$ cat src/rtl/seq_mac_pkg.sv
// Shared constants for the sequential multiply-accumulate unit.
// State encoding and default datapath width.
package seq_mac_pkg;

    localparam int DATA_W = 8;

    typedef enum logic [1:0] {
        MAC_IDLE = 2'b00,
        MAC_RUN  = 2'b01,
        MAC_DONE = 2'b10
    } mac_state_t;

endpackage

$ cat src/rtl/seq_mac.sv
// Shift-add multiply-accumulate: result = op_A * op_B + addend (unsigned).
// Fixed WIDTH-cycle iteration with a start/busy/done handshake.
module seq_mac
    import seq_mac_pkg::*;
#(
    parameter int WIDTH = DATA_W
) (
    input  logic             CLK,
    input  logic             RST_N,
    input  logic             start,
    input  logic [WIDTH-1:0] op_A,
    input  logic [WIDTH-1:0] op_B,
    input  logic [WIDTH-1:0] addend,
    output logic [WIDTH-1:0] result_hi,
    output logic [WIDTH-1:0] result_lo,
    output logic             busy,
    output logic             done,
    output logic             mac_sign_flag
);

    localparam int RW = 2 * WIDTH;
    localparam int CW = $clog2(WIDTH) + 1;
    localparam logic [CW-1:0] LAST = CW'(WIDTH - 1);

    mac_state_t state;
    mac_state_t next_state;

    logic [RW-1:0]    mcand;
    logic [RW-1:0]    acc;
    logic [RW-1:0]    acc_sum;
    logic [WIDTH-1:0] mplier;
    logic [CW-1:0]    count;
    logic             accept;
    logic             last;

    assign acc_sum = mplier[0] ? (acc + mcand) : acc;

    always_comb begin
        next_state = state;
        accept     = 1'b0;
        last       = 1'b0;
        unique case (state)
            MAC_IDLE: begin
                if (start) begin
                    accept     = 1'b1;
                    next_state = MAC_RUN;
                end
            end
            MAC_RUN: begin
                if (count == LAST) begin
                    last       = 1'b1;
                    next_state = MAC_DONE;
                end
            end
            MAC_DONE: begin
                if (start) begin
                    accept     = 1'b1;
                    next_state = MAC_RUN;
                end else begin
                    next_state = MAC_IDLE;
                end
            end
            default: next_state = MAC_IDLE;
        endcase
    end

    always_ff @(posedge CLK or negedge RST_N) begin
        if (!RST_N) begin
            state <= MAC_IDLE;
        end else begin
            state <= next_state;
        end
    end

    // DONE lasts exactly one cycle, so done can be decoded from state.
    assign busy = (state == MAC_RUN);
    assign done = (state == MAC_DONE);

    always_ff @(posedge CLK or negedge RST_N) begin
        if (!RST_N) begin
            mcand         <= '0;
            mplier        <= '0;
            acc           <= '0;
            count         <= '0;
            result_hi     <= '0;
            result_lo     <= '0;
            mac_sign_flag <= 1'b0;
        end else if (accept) begin
            mcand  <= {{WIDTH{1'b0}}, op_A};
            mplier <= op_B;
            acc    <= {{WIDTH{1'b0}}, addend};
            count  <= '0;
        end else if (state == MAC_RUN) begin
            acc    <= acc_sum;
            mcand  <= mcand << 1;
            mplier <= mplier >> 1;
            count  <= count + 1'b1;
            if (last) begin
                result_hi     <= acc_sum[RW-1:WIDTH];
                result_lo     <= acc_sum[WIDTH-1:0];
                mac_sign_flag <= acc_sum[RW-1];
            end
        end
    end

endmodule

$ cat config.mk
export PLATFORM = ihp-sg13g2
export DESIGN_NAME = seq_mac
export DESIGN_NICKNAME = d
export VERILOG_FILES = /design/src/rtl/seq_mac_pkg.sv /design/src/rtl/seq_mac.sv
export SDC_FILE = /design/constraint.sdc
export NUM_CORES = 1
export LEC_CHECK = 0
export BUFFER_PORTS_ARGS = -buffer_cell sg13g2_buf_1
export CAP_MARGIN = 30
export CORE_MARGIN = 24
export CORE_UTILIZATION = 55
export CTS_CLUSTER_SIZE = 4
export DETAILED_ROUTE_END_ITERATION = 12
export PLACE_DENSITY_LB_ADDON = 0.15
export SYNTH_ARGS = -nofsm -noshare
export SYNTH_HDL_FRONTEND = slang
export SYNTH_SLANG_ARGS = --single-unit
$ cat constraint.sdc
create_clock -name CLK -period 5.2 [get_ports CLK]
set_input_delay 0.52 -clock CLK [delete_from_list [all_inputs] [get_ports CLK]]
set_output_delay 0.52 -clock CLK [all_outputs]
set_load 0.1 [all_outputs]
==> impl_metrics.json, run 1 <==
{
  "status": "finished, violations left",
  "violations": "max-fanout violations",
  "hold_viol_final": 0,
  "ys_types": 26,
  "fin_crit_ns": 2.015,
  "drv_slew": 0,
  "yosys_warnings": 1,
  "numPortBuffers": 45,
  "setup_total_negative_slack_ns": 0,
  "syn_inst": 410,
  "min_path_type": "register to register",
  "synth_compound_area_share_pct": 22.29,
  "cp_max_fo": 7,
  "finalWeightedCongestion": 0.5068,
  "die_area_sq_mm": 0.02396,
  "drt_pass1_iterations": 4,
  "arrival_ns": 2.21,
  "synth_top_area_share_pct": 48.43,
  "area_growth_syn_to_layout_pct": 12.87,
  "leakagePower_nw": 275.0,
  "maxCapViolCount": 0,
  "drt-total-wl_mm": 12.34,
  "synth_area_leaders": "dfrbpq_1 (48%), o21ai_1 (9.1%), a22oi_1 (6.2%)",
  "ctsLongestPathBuffers": 2,
  "final_antenna_net_count": 0,
  "vias_per_cell": 6.481,
  "drive_above_1_share_pct": 3.704,
  "fin_area_sq_mm": 0.007080,
  "max_freq_mhz": 496.2,
  "start_kind": "register",
  "initial_utilization_pct": 57.67,
  "yosys.area_share.simple_pct": 16.81,
  "track_usage_pct": 7.399,
  "grt_overflow": 0,
  "cts_root_buf": "buf_4",
  "die_y_microns": 154.8,
  "fin_total_pwr_mw": 2.355,
  "path_cells": "a21o_1, a221oi_1, o21ai_1, a221oi_1, nor2_1, a221oi_1, or3_1, a21oi_2, xnor2_1, o21ai_1",
  "drt_iter0_drc": 253,
  "num-nets-final": 513,
  "path_class": "register to register",
  "vdd_drop_max_v": 0.003628,
  "synth_area_sq_mm": 0.006272,
  "grt_pass1_wl_mm": 20.15,
  "num_vias": 3150,
  "postCtsResizedCells": 0,
  "fanout_violations": 1,
  "cts_buffers": 17,
  "worstSetupEndpointType": "register",
  "insertion_delay_ns": 0.33,
  "cts_tree": "done",
  "cts_setup_buffers": 0,
  "antenna_found_initial": 0,
  "cts.sinks": 62,
  "hold_buffers": 0,
  "cpMostUsedCell": "a221oi_1",
  "synth_top_cell_by_area": "dfrbpq_1",
  "synth_fp_nets": 437,
  "dpl-instance-area_sq_mm": 0.006677,
  "power_per_cell_area_mw_per_mm2": 332.6,
  "synth_comb_area_leader": "compound AO/OA/AOI/OAI gates",
  "ios": 46,
  "setup_viol": 0,
  "syn_avg_cell_area_sq_um": 15.30,
  "antenna_cells": 0,
  "grt_start_max_net_pins": 17,
  "rsz0062_at_grt": "no",
  "critPathRequiredTime_ns": 5.40,
  "synth_mux_area_share_pct": 0.2893,
  "post_drt_wl_per_cell_microns": 25.40,
  "hpwl_mm": 9.391,
  "skew_ns": 0.003640,
  "fp.dieW_microns": 154.8,
  "critPathMaxStageDelay_ns": 0.36,
  "fillers": 552,
  "synth-xor-area-share_pct": 6.018,
  "yosys_register_bits": 62,
  "num_rows": 27,
  "tightest_slew_ns": 0.4303,
  "drcViolationCount": 0,
  "grt_pass1_vias": 3215,
  "clk_pin_slew_ns": 0.03,
  "nWellTaps": 0,
  "cp_slowest_cell": "a221oi_1",
  "htree_levels": 4,
  "slew_headroom_pct": 82.84,
  "min_period_over_period_pct": 38.76,
  "ys_seq_area_share_pct": 48.43,
  "core_sq_mm": 0.01088,
  "post-route-util_pct": 65.10
}
cells by family after synthesis:
group | count (synthesis)
xor+xnor | 26
flops | 62
simple gates | 124
mux | 1
buf+inv | 61
compound gates | 136
stage by stage:
stage / std cells / hold WS, ns / setup slack [ns]
2_1_floorplan: 410 / 0.2786 / 3.479
4_1_cts: 486 / 0.2823 / 3.209
5_1_grt: 486 / 0.2993 / 2.960
3_3_place_gp: 467 / 0.2709 / 3.284
6_report: 486 / 0.2807 / 3.185
3_5_place_dp: 467 / 0.2740 / 3.213
flip-flops by register name, indices dropped and copies added (netlist names):
name       count
mcand         16
count          4
result_lo      8
acc           16
state          2
mplier         8
result_hi      8
final timing paths:
| check | startpoint | to | slack [ns] | depth (start not counted) |
|---|---|---|---|---|
| worst min register to register | result_lo[5]$_DFFE_PN0P_ | result_lo[5]$_DFFE_PN0P_ | 0.28 | 2 |
| min in group asynchronous | RST_N | acc[11]$_DFFE_PN0P_ | 0.44 | 1 |
| worst max register to register | acc[4]$_DFFE_PN0P_ | result_hi[6]$_DFFE_PN0P_ | 3.18 | 10 |
| worst min-delay path | result_lo[5]$_DFFE_PN0P_ | result_lo[5]$_DFFE_PN0P_ | 0.28 | 2 |
| worst max-delay path | acc[4]$_DFFE_PN0P_ | result_hi[6]$_DFFE_PN0P_ | 3.18 | 10 |
| max in group asynchronous | RST_N | count[0]$_DFFE_PN0P_ | 3.98 | 4 |
cell usage in the layout, fill, tap and decap left out, types with 15 or more instances in the layout:
cell type,count
xnor2_1,17
nor2_1,26
a21oi_1,15
inv_1,38
a22oi_1,36
dfrbpq_1,62
buf_1,82
o21ai_1,63
nand2_1,42
buf_8,16
synthesized netlist by cell type:
cell      instances
or3_1             6
buf_2             1
and3_1            4
nand4_1           6
nor2_1           26
nor3_1            8
mux2_1            1
nand2_1          42
buf_4             1
buf_1            23
and2_1           12
o21ai_1          63
a21o_1           11
nand2b_1          4
a21oi_2           1
a221oi_1         10
xnor2_1          17
or2_1             4
inv_1            36
a22oi_1          36
a21oi_1          15
nor2b_1           3
nand3_1           6
nor4_1            3
dfrbpq_1         62
xor2_1            9
critical path: cells and delay by family (launching register included):
kind / cells / cell delay (ns)
xor gates and xnor gates: 1 / 0.11
DFF: 1 / 0.23
AOI/OAI and AO/OA: 7 / 1.26
and+or+nand+nor: 2 / 0.28
area by class of cell:
cell class                      count  area, sq um  area share, %
Sequential cell                    62         3037          42.90
Timing Repair Buffer               82        595.1          8.406
Clock inverter                      2        10.89         0.1538
Inverter                           36        196.0          2.768
Multi-Input combinational cell    287         2849          40.24
Clock buffer                       17        391.9          5.536
metal layers:
metal   up-vias  share of wire (%)  track usage (%)  routed length [microns]
Metal4        2                3.6          0.09509                      446
Metal5        -              0.049                0                        6
Metal1     1634                  -                -                        -
Metal2     1417                 49            17.95                     6079
Metal3       97                 47            12.18                     5810
where the power goes:
group          switching (mW)  internal, mW
clock                   0.132         0.232
sequential              0.136         0.936
combinational           0.628         0.290
Power figures use the tool's default switching activity.
==> run 2: changes to the inputs <==
CORE_UTILIZATION = 53   (was 55)
clock period = 1.7 ns   (was 5.2 ns; I/O delays follow)
==> run 2 against run 1 <==
Worst hold slack worse by 0.25 ns. Highest routed layer is now Metal4. The flow finishes with violations (max-fanout violations, negative setup slack). Clock skew shrank 0.00055 ns. Die area increased by 2.6%. Largest power group is now combinational logic. Critical endpoint is now acc[15]$_DFFE_PN0P_. Clock power grew to 3.1 times the previous value. Non-clock buffer count is 71 higher. Sequential power grew to 3.0 times the previous value. Count of clock-buffer cells in the layout is the same. Cell count increased by 15%. Core utilization rose by 2.2 points. First-iteration DRC count down 7.1%. Critical path depth up 4.
==> impl_metrics.json, run 2 (synthesis results as in run 1) <==
{
  "setup_total_negative_slack_ns": -0.4095,
  "die_area_sq_mm": 0.02458,
  "ios": 46,
  "seqCellArea_sq_mm": 0.003046,
  "hold_viol_final": 0,
  "r2r-start": "acc[5]$_DFFE_PN0P_",
  "fin_area_sq_mm": 0.007726,
  "skew_ns": 0.003093,
  "maxCapViolCount": 0,
  "critPathRequiredTime_ns": 1.90,
  "tightest_slew_ns": 0.4246,
  "final_antenna_net_count": 0,
  "drcViolationCount": 0,
  "core_sq_mm": 0.01148,
  "drt-total-wl_mm": 13.20,
  "violations": "max-fanout violations, negative setup slack",
  "fanout_violations": 1,
  "status": "finished, violations left",
  "num_rows": 28,
  "vias_per_cell": 6.101,
  "hpwl_mm": 9.757,
  "numPortBuffers": 45,
  "grt_pass1_vias": 3364,
  "max_freq_mhz": 556.5,
  "path_class": "register to register",
  "grt_overflow": 0,
  "leakagePower_nw": 280.1,
  "htree_levels": 4,
  "reg2reg_depth": 14,
  "antenna_found_initial": 0,
  "fin_total_pwr_mw": 7.689,
  "drt_pass1_iterations": 5,
  "drive_above_1_share_pct": 8.618,
  "fp.dieW_microns": 156.8,
  "cp_max_fo": 5,
  "finalWeightedCongestion": 0.4719,
  "worstSetupEndpointType": "register",
  "holdPathEnd": "mplier[7]$_DFFE_PN0P_",
  "min_from": "op_B[7]",
  "power_per_cell_area_mw_per_mm2": 995.3,
  "die_y_microns": 156.8,
  "rrSetupSlack_ns": -0.1,
  "min_path_type": "input pin to register",
  "drt_iter0_drc": 235,
  "cts.sinks": 62,
  "holdWs_ns": 0.02696,
  "num_vias": 3398,
  "vdd_drop_max_v": 0.01161,
  "slew_headroom_pct": 83.07,
  "nWellTaps": 0,
  "rsz0062_at_grt": "yes",
  "multi_input_area_sq_mm": 0.002919,
  "num-nets-final": 584,
  "antenna_cells": 0,
  "min_period_over_period_pct": 105.7,
  "initial_utilization_pct": 54.63,
  "whs_path_depth": 3,
  "start_kind": "register",
  "area_growth_syn_to_layout_pct": 23.17,
  "final_common_cell": "buf_1",
  "final_cell_mix": "buf_1 (141), o21ai_1 (63), dfrbpq_1 (57)",
  "cts_tree": "done",
  "grt_pass1_wl_mm": 20.79,
  "grt_start_max_net_pins": 17,
  "arrival_ns": 2.00,
  "insertion_delay_ns": 0.33,
  "hold_buffers": 0,
  "cts_root_buf": "buf_4",
  "cts_buffers": 17,
  "fillers": 575,
  "preCtsSetupSlack_ns": -0.1233,
  "clk_pin_slew_ns": 0.03,
  "post_drt_wl_per_cell_microns": 23.70,
  "ctsLongestPathBuffers": 2,
  "setup_slack_ns": -0.09679,
  "dpl-instance-area_sq_mm": 0.007087,
  "fin_crit_ns": 1.797,
  "reg.largest.list": "acc x16, mcand x16",
  "setup_viol": 9,
  "r2r_end": "acc[15]$_DFFE_PN0P_",
  "drv_slew": 0,
  "track_usage_pct": 7.510
}
## run 2: cell types whose count changed in the layout (fill, tap and decap cells not counted), moves of 3 or more
cell | previous run | this run
nand2_2 | 0 | 3
a21oi_2 | 1 | 4
buf_2 | 0 | 10
dfrbpq_1 | 62 | 57
a21oi_1 | 15 | 12
buf_1 | 82 | 141
nand2_1 | 42 | 39
dfrbpq_2 | 0 | 5
## run 2: metal layers
| layer | global-route usage, % | vias to the layer above | routed length [microns] |
|---|---|---|---|
| Metal1 | - | 1770 | - |
| Metal4 | 0.1124 | 0 | 499 |
| Metal5 | 0 | - | 0 |
| Metal3 | 11.94 | 102 | 5852 |
| Metal2 | 18.77 | 1526 | 6851 |
## run 2: timing repair
action / in CTS / in global routing
setup endpoints to repair: 11 / 18
cloned: 0 / 0
gates resized for setup: 4 / 19
pin swaps: 12 / 31
setup buffers: 6 / 15
## run 2: cell type report
type / count / share of cell area, %
inverters: 36 / 2.536
repair buffers: 153 / 15.03
flip-flops and latches: 62 / 39.43
multi-input cells: 287 / 37.79
clock inverters: 2 / 0.1409
clock buffers: 17 / 5.073
## run 2: through the flow
stage,std cells,utilization (%)
2_1_floorplan,410,-
3_3_place_gp,520,61.73
3_5_place_dp,520,61.73
4_1_cts,545,65.80
5_1_grt,557,67.29
6_report,557,67.29
## run 2: worst max path at each step
stage / start / depth (start not counted) / slack (ns) / end
after floorplan: acc[4]$_DFFE_PN0P_ / 10 / 0.003 / acc[14]$_DFFE_PN0P_
after global placement: acc[4]$_DFFE_PN0P_ / 10 / -0.08 / acc[14]$_DFFE_PN0P_
after detailed placement: mcand[4]$_DFFE_PN0P_ / 10 / -0.12 / acc[14]$_DFFE_PN0P_
after CTS: mcand[0]$_DFFE_PN0P_ / 12 / -0.05 / acc[14]$_DFFE_PN0P_
after global routing: acc[0]$_DFFE_PN0P_ / 14 / -0.23 / acc[15]$_DFFE_PN0P_
final: acc[5]$_DFFE_PN0P_ / 14 / -0.1 / acc[15]$_DFFE_PN0P_
## run 2: worst max-delay path, cell delays in order, from the launching register on
cell and delay (ns):
dfrbpq_1 0.19, buf_1 0.10, nor2_1 0.06, nor4_2 0.15, and3_2 0.19, a221oi_1 0.07
buf_2 0.13, buf_1 0.08, o21ai_1 0.10, a21oi_2 0.10, o21ai_1 0.11, o21ai_1 0.13
buf_1 0.10, o21ai_1 0.05, nand3_1 0.10
## run 2: where the power goes
group	switching (mW)	internal (mW)
sequential	0.318	2.87
clock	0.415	0.712
combinational	2.21	1.16
==> run 3: changes to the inputs <==
CORE_MARGIN = 30   (was 24)
==> run 3 against run 2 <==
The run still ends with max-fanout violations, negative setup slack unresolved. Worst hold slack improved by 0.00078 ns. Flip-flop and latch count is the same. Highest routed layer is now Metal5. Largest power group unchanged. Global-route usage fell by 1.3 points. Cell area decreased by 0.54%. Sequential power barely moved. Combinational power decreased by 1%. Sequential share of layout area rose by 0.24 points. Core utilization fell by 0.36 points. Wire length down 2.3%.
==> impl_metrics.json, run 3 (synthesis results as in run 1) <==
{
  "post_drt_wl_per_cell_microns": 23.36,
  "setup_slack_ns": -0.06117,
  "preCtsSetupSlack_ns": -0.1190,
  "fin_crit_ns": 1.761,
  "antenna_cells": 0,
  "start_kind": "register",
  "area_growth_syn_to_layout_pct": 22.50,
  "grt_pass1_wl_mm": 20.32,
  "nWellTaps": 0,
  "min_path_type": "input pin to register",
  "reg2reg_depth": 11,
  "hpwl_mm": 9.816,
  "power_per_cell_area_mw_per_mm2": 992.8,
  "grt_pass1_vias": 3341,
  "final_common_cell": "buf_1",
  "holdPathEnd": "acc[7]$_DFFE_PN0P_",
  "whs_path_depth": 3,
  "antenna_found_initial": 0,
  "cts_buffers": 17,
  "max_freq_mhz": 567.8,
  "vias_per_cell": 6.080,
  "rsz0062_at_grt": "yes",
  "drt_iter0_drc": 205,
  "critPathRequiredTime_ns": 1.90,
  "setup_viol": 5,
  "dpl-instance-area_sq_mm": 0.007058,
  "reg.largest.list": "acc x16, mcand x16",
  "track_usage_pct": 6.208,
  "holdWs_ns": 0.02773,
  "fanout_violations": 1,
  "core_sq_mm": 0.01148,
  "post-route-util_pct": 66.92,
  "skew_ns": 0.005584,
  "initial_utilization_pct": 54.63,
  "fillers": 596,
  "fin_area_sq_mm": 0.007684,
  "cts.sinks": 62,
  "cts_root_buf": "buf_4",
  "drive_above_1_share_pct": 8.333,
  "finalWeightedCongestion": 0.5023,
  "insertion_delay_ns": 0.33,
  "tightest_slew_ns": 0.4414,
  "drt-total-wl_mm": 12.90,
  "numPortBuffers": 45,
  "cts_tree": "done",
  "ios": 46,
  "num-nets-final": 579,
  "htree_levels": 4,
  "hold_viol_final": 0,
  "min_period_over_period_pct": 103.6,
  "violations": "max-fanout violations, negative setup slack",
  "ctsLongestPathBuffers": 2,
  "leakagePower_nw": 278.1,
  "status": "finished, violations left",
  "slew_headroom_pct": 82.40,
  "path_class": "register to register",
  "final_antenna_net_count": 0,
  "vdd_drop_max_v": 0.01914,
  "drt_pass1_iterations": 4,
  "maxCapViolCount": 0,
  "drv_slew": 0,
  "grt_overflow": 0,
  "cp_max_fo": 5,
  "num_rows": 28,
  "r2r_end": "result_hi[6]$_DFFE_PN0P_",
  "min_from": "addend[7]",
  "fp.dieW_microns": 168.8,
  "num_vias": 3356,
  "rrSetupSlack_ns": -0.06,
  "arrival_ns": 1.96,
  "final_cell_mix": "buf_1 (136), o21ai_1 (63), dfrbpq_1 (56)",
  "clk_pin_slew_ns": 0.03,
  "drcViolationCount": 0,
  "die_area_sq_mm": 0.02849,
  "worstSetupEndpointType": "register",
  "r2r-start": "acc[4]$_DFFE_PN0P_",
  "die_y_microns": 168.8,
  "grt_start_max_net_pins": 17
}
run 3: repair_timing:
action	4_1_cts	5_1_grt
endpoints found under the hold margin	0	1
gates resized for setup	3	18
endpoints found under the setup margin	9	19
hold buffers	0	1
pin swaps	13	24
cloned	0	0
setup buffers	6	11
run 3: area by class of cell:
| class | count | area, sq um | area share (%) |
|---|---|---|---|
| clock buffer | 17 | 391.9 | 5.100 |
| multi-input combinational | 287 | 2908 | 37.85 |
| clock inverter | 2 | 10.89 | 0.1417 |
| sequential | 62 | 3048 | 39.67 |
| timing repair buffer | 148 | 1129 | 14.69 |
| inverter | 36 | 196.0 | 2.550 |
run 3: per-stage QoR:
stage                     TNS [ns]  instances  power [mW]
final                      -0.1973        552       7.628
after global routing        -1.780        552       8.096
after CTS                  -0.1408        540       7.500
after detailed placement   -0.6228        515       6.316
after global placement     -0.3059        515       6.248
after floorplan                  0        410       5.407
run 3: where the power goes:
part | internal [mW] | switching, mW | total, mW
clock network | 0.711 | 0.410 | 1.12
logic | 1.17 | 2.16 | 3.33
registers | 2.87 | 0.306 | 3.18
run 3: worst max-delay path by stage:
stage | end | from | slack (ns)
global placement | acc[14]$_DFFE_PN0P_ | acc[4]$_DFFE_PN0P_ | -0.07
CTS | acc[14]$_DFFE_PN0P_ | acc[4]$_DFFE_PN0P_ | -0.05
finish | result_hi[6]$_DFFE_PN0P_ | acc[4]$_DFFE_PN0P_ | -0.06
floorplan | acc[14]$_DFFE_PN0P_ | acc[4]$_DFFE_PN0P_ | 0.003
global route | result_hi[6]$_DFFE_PN0P_ | acc[4]$_DFFE_PN0P_ | -0.17
detailed placement | acc[14]$_DFFE_PN0P_ | acc[4]$_DFFE_PN0P_ | -0.12
run 3: worst max-delay path, stage by stage (launching register included):
cell and delay (ns):
dfrbpq_2 0.19, a21o_1 0.13, a221oi_1 0.18, o21ai_1 0.11, a221oi_1 0.16, buf_2 0.14, o21ai_1 0.07, a221oi_1 0.23
or3_1 0.14, a21oi_2 0.08, xnor2_1 0.10, o21ai_1 0.09
run 3: per-layer routing:
| metal | vias to the layer above | wire length (microns) | track usage (%) |
|---|---|---|---|
| Metal5 | - | 35 | 0 |
| Metal4 | 6 | 433 | 0.09427 |
| Metal3 | 78 | 5718 | 9.741 |
| Metal2 | 1507 | 6708 | 15.66 |
| Metal1 | 1765 | - | - |
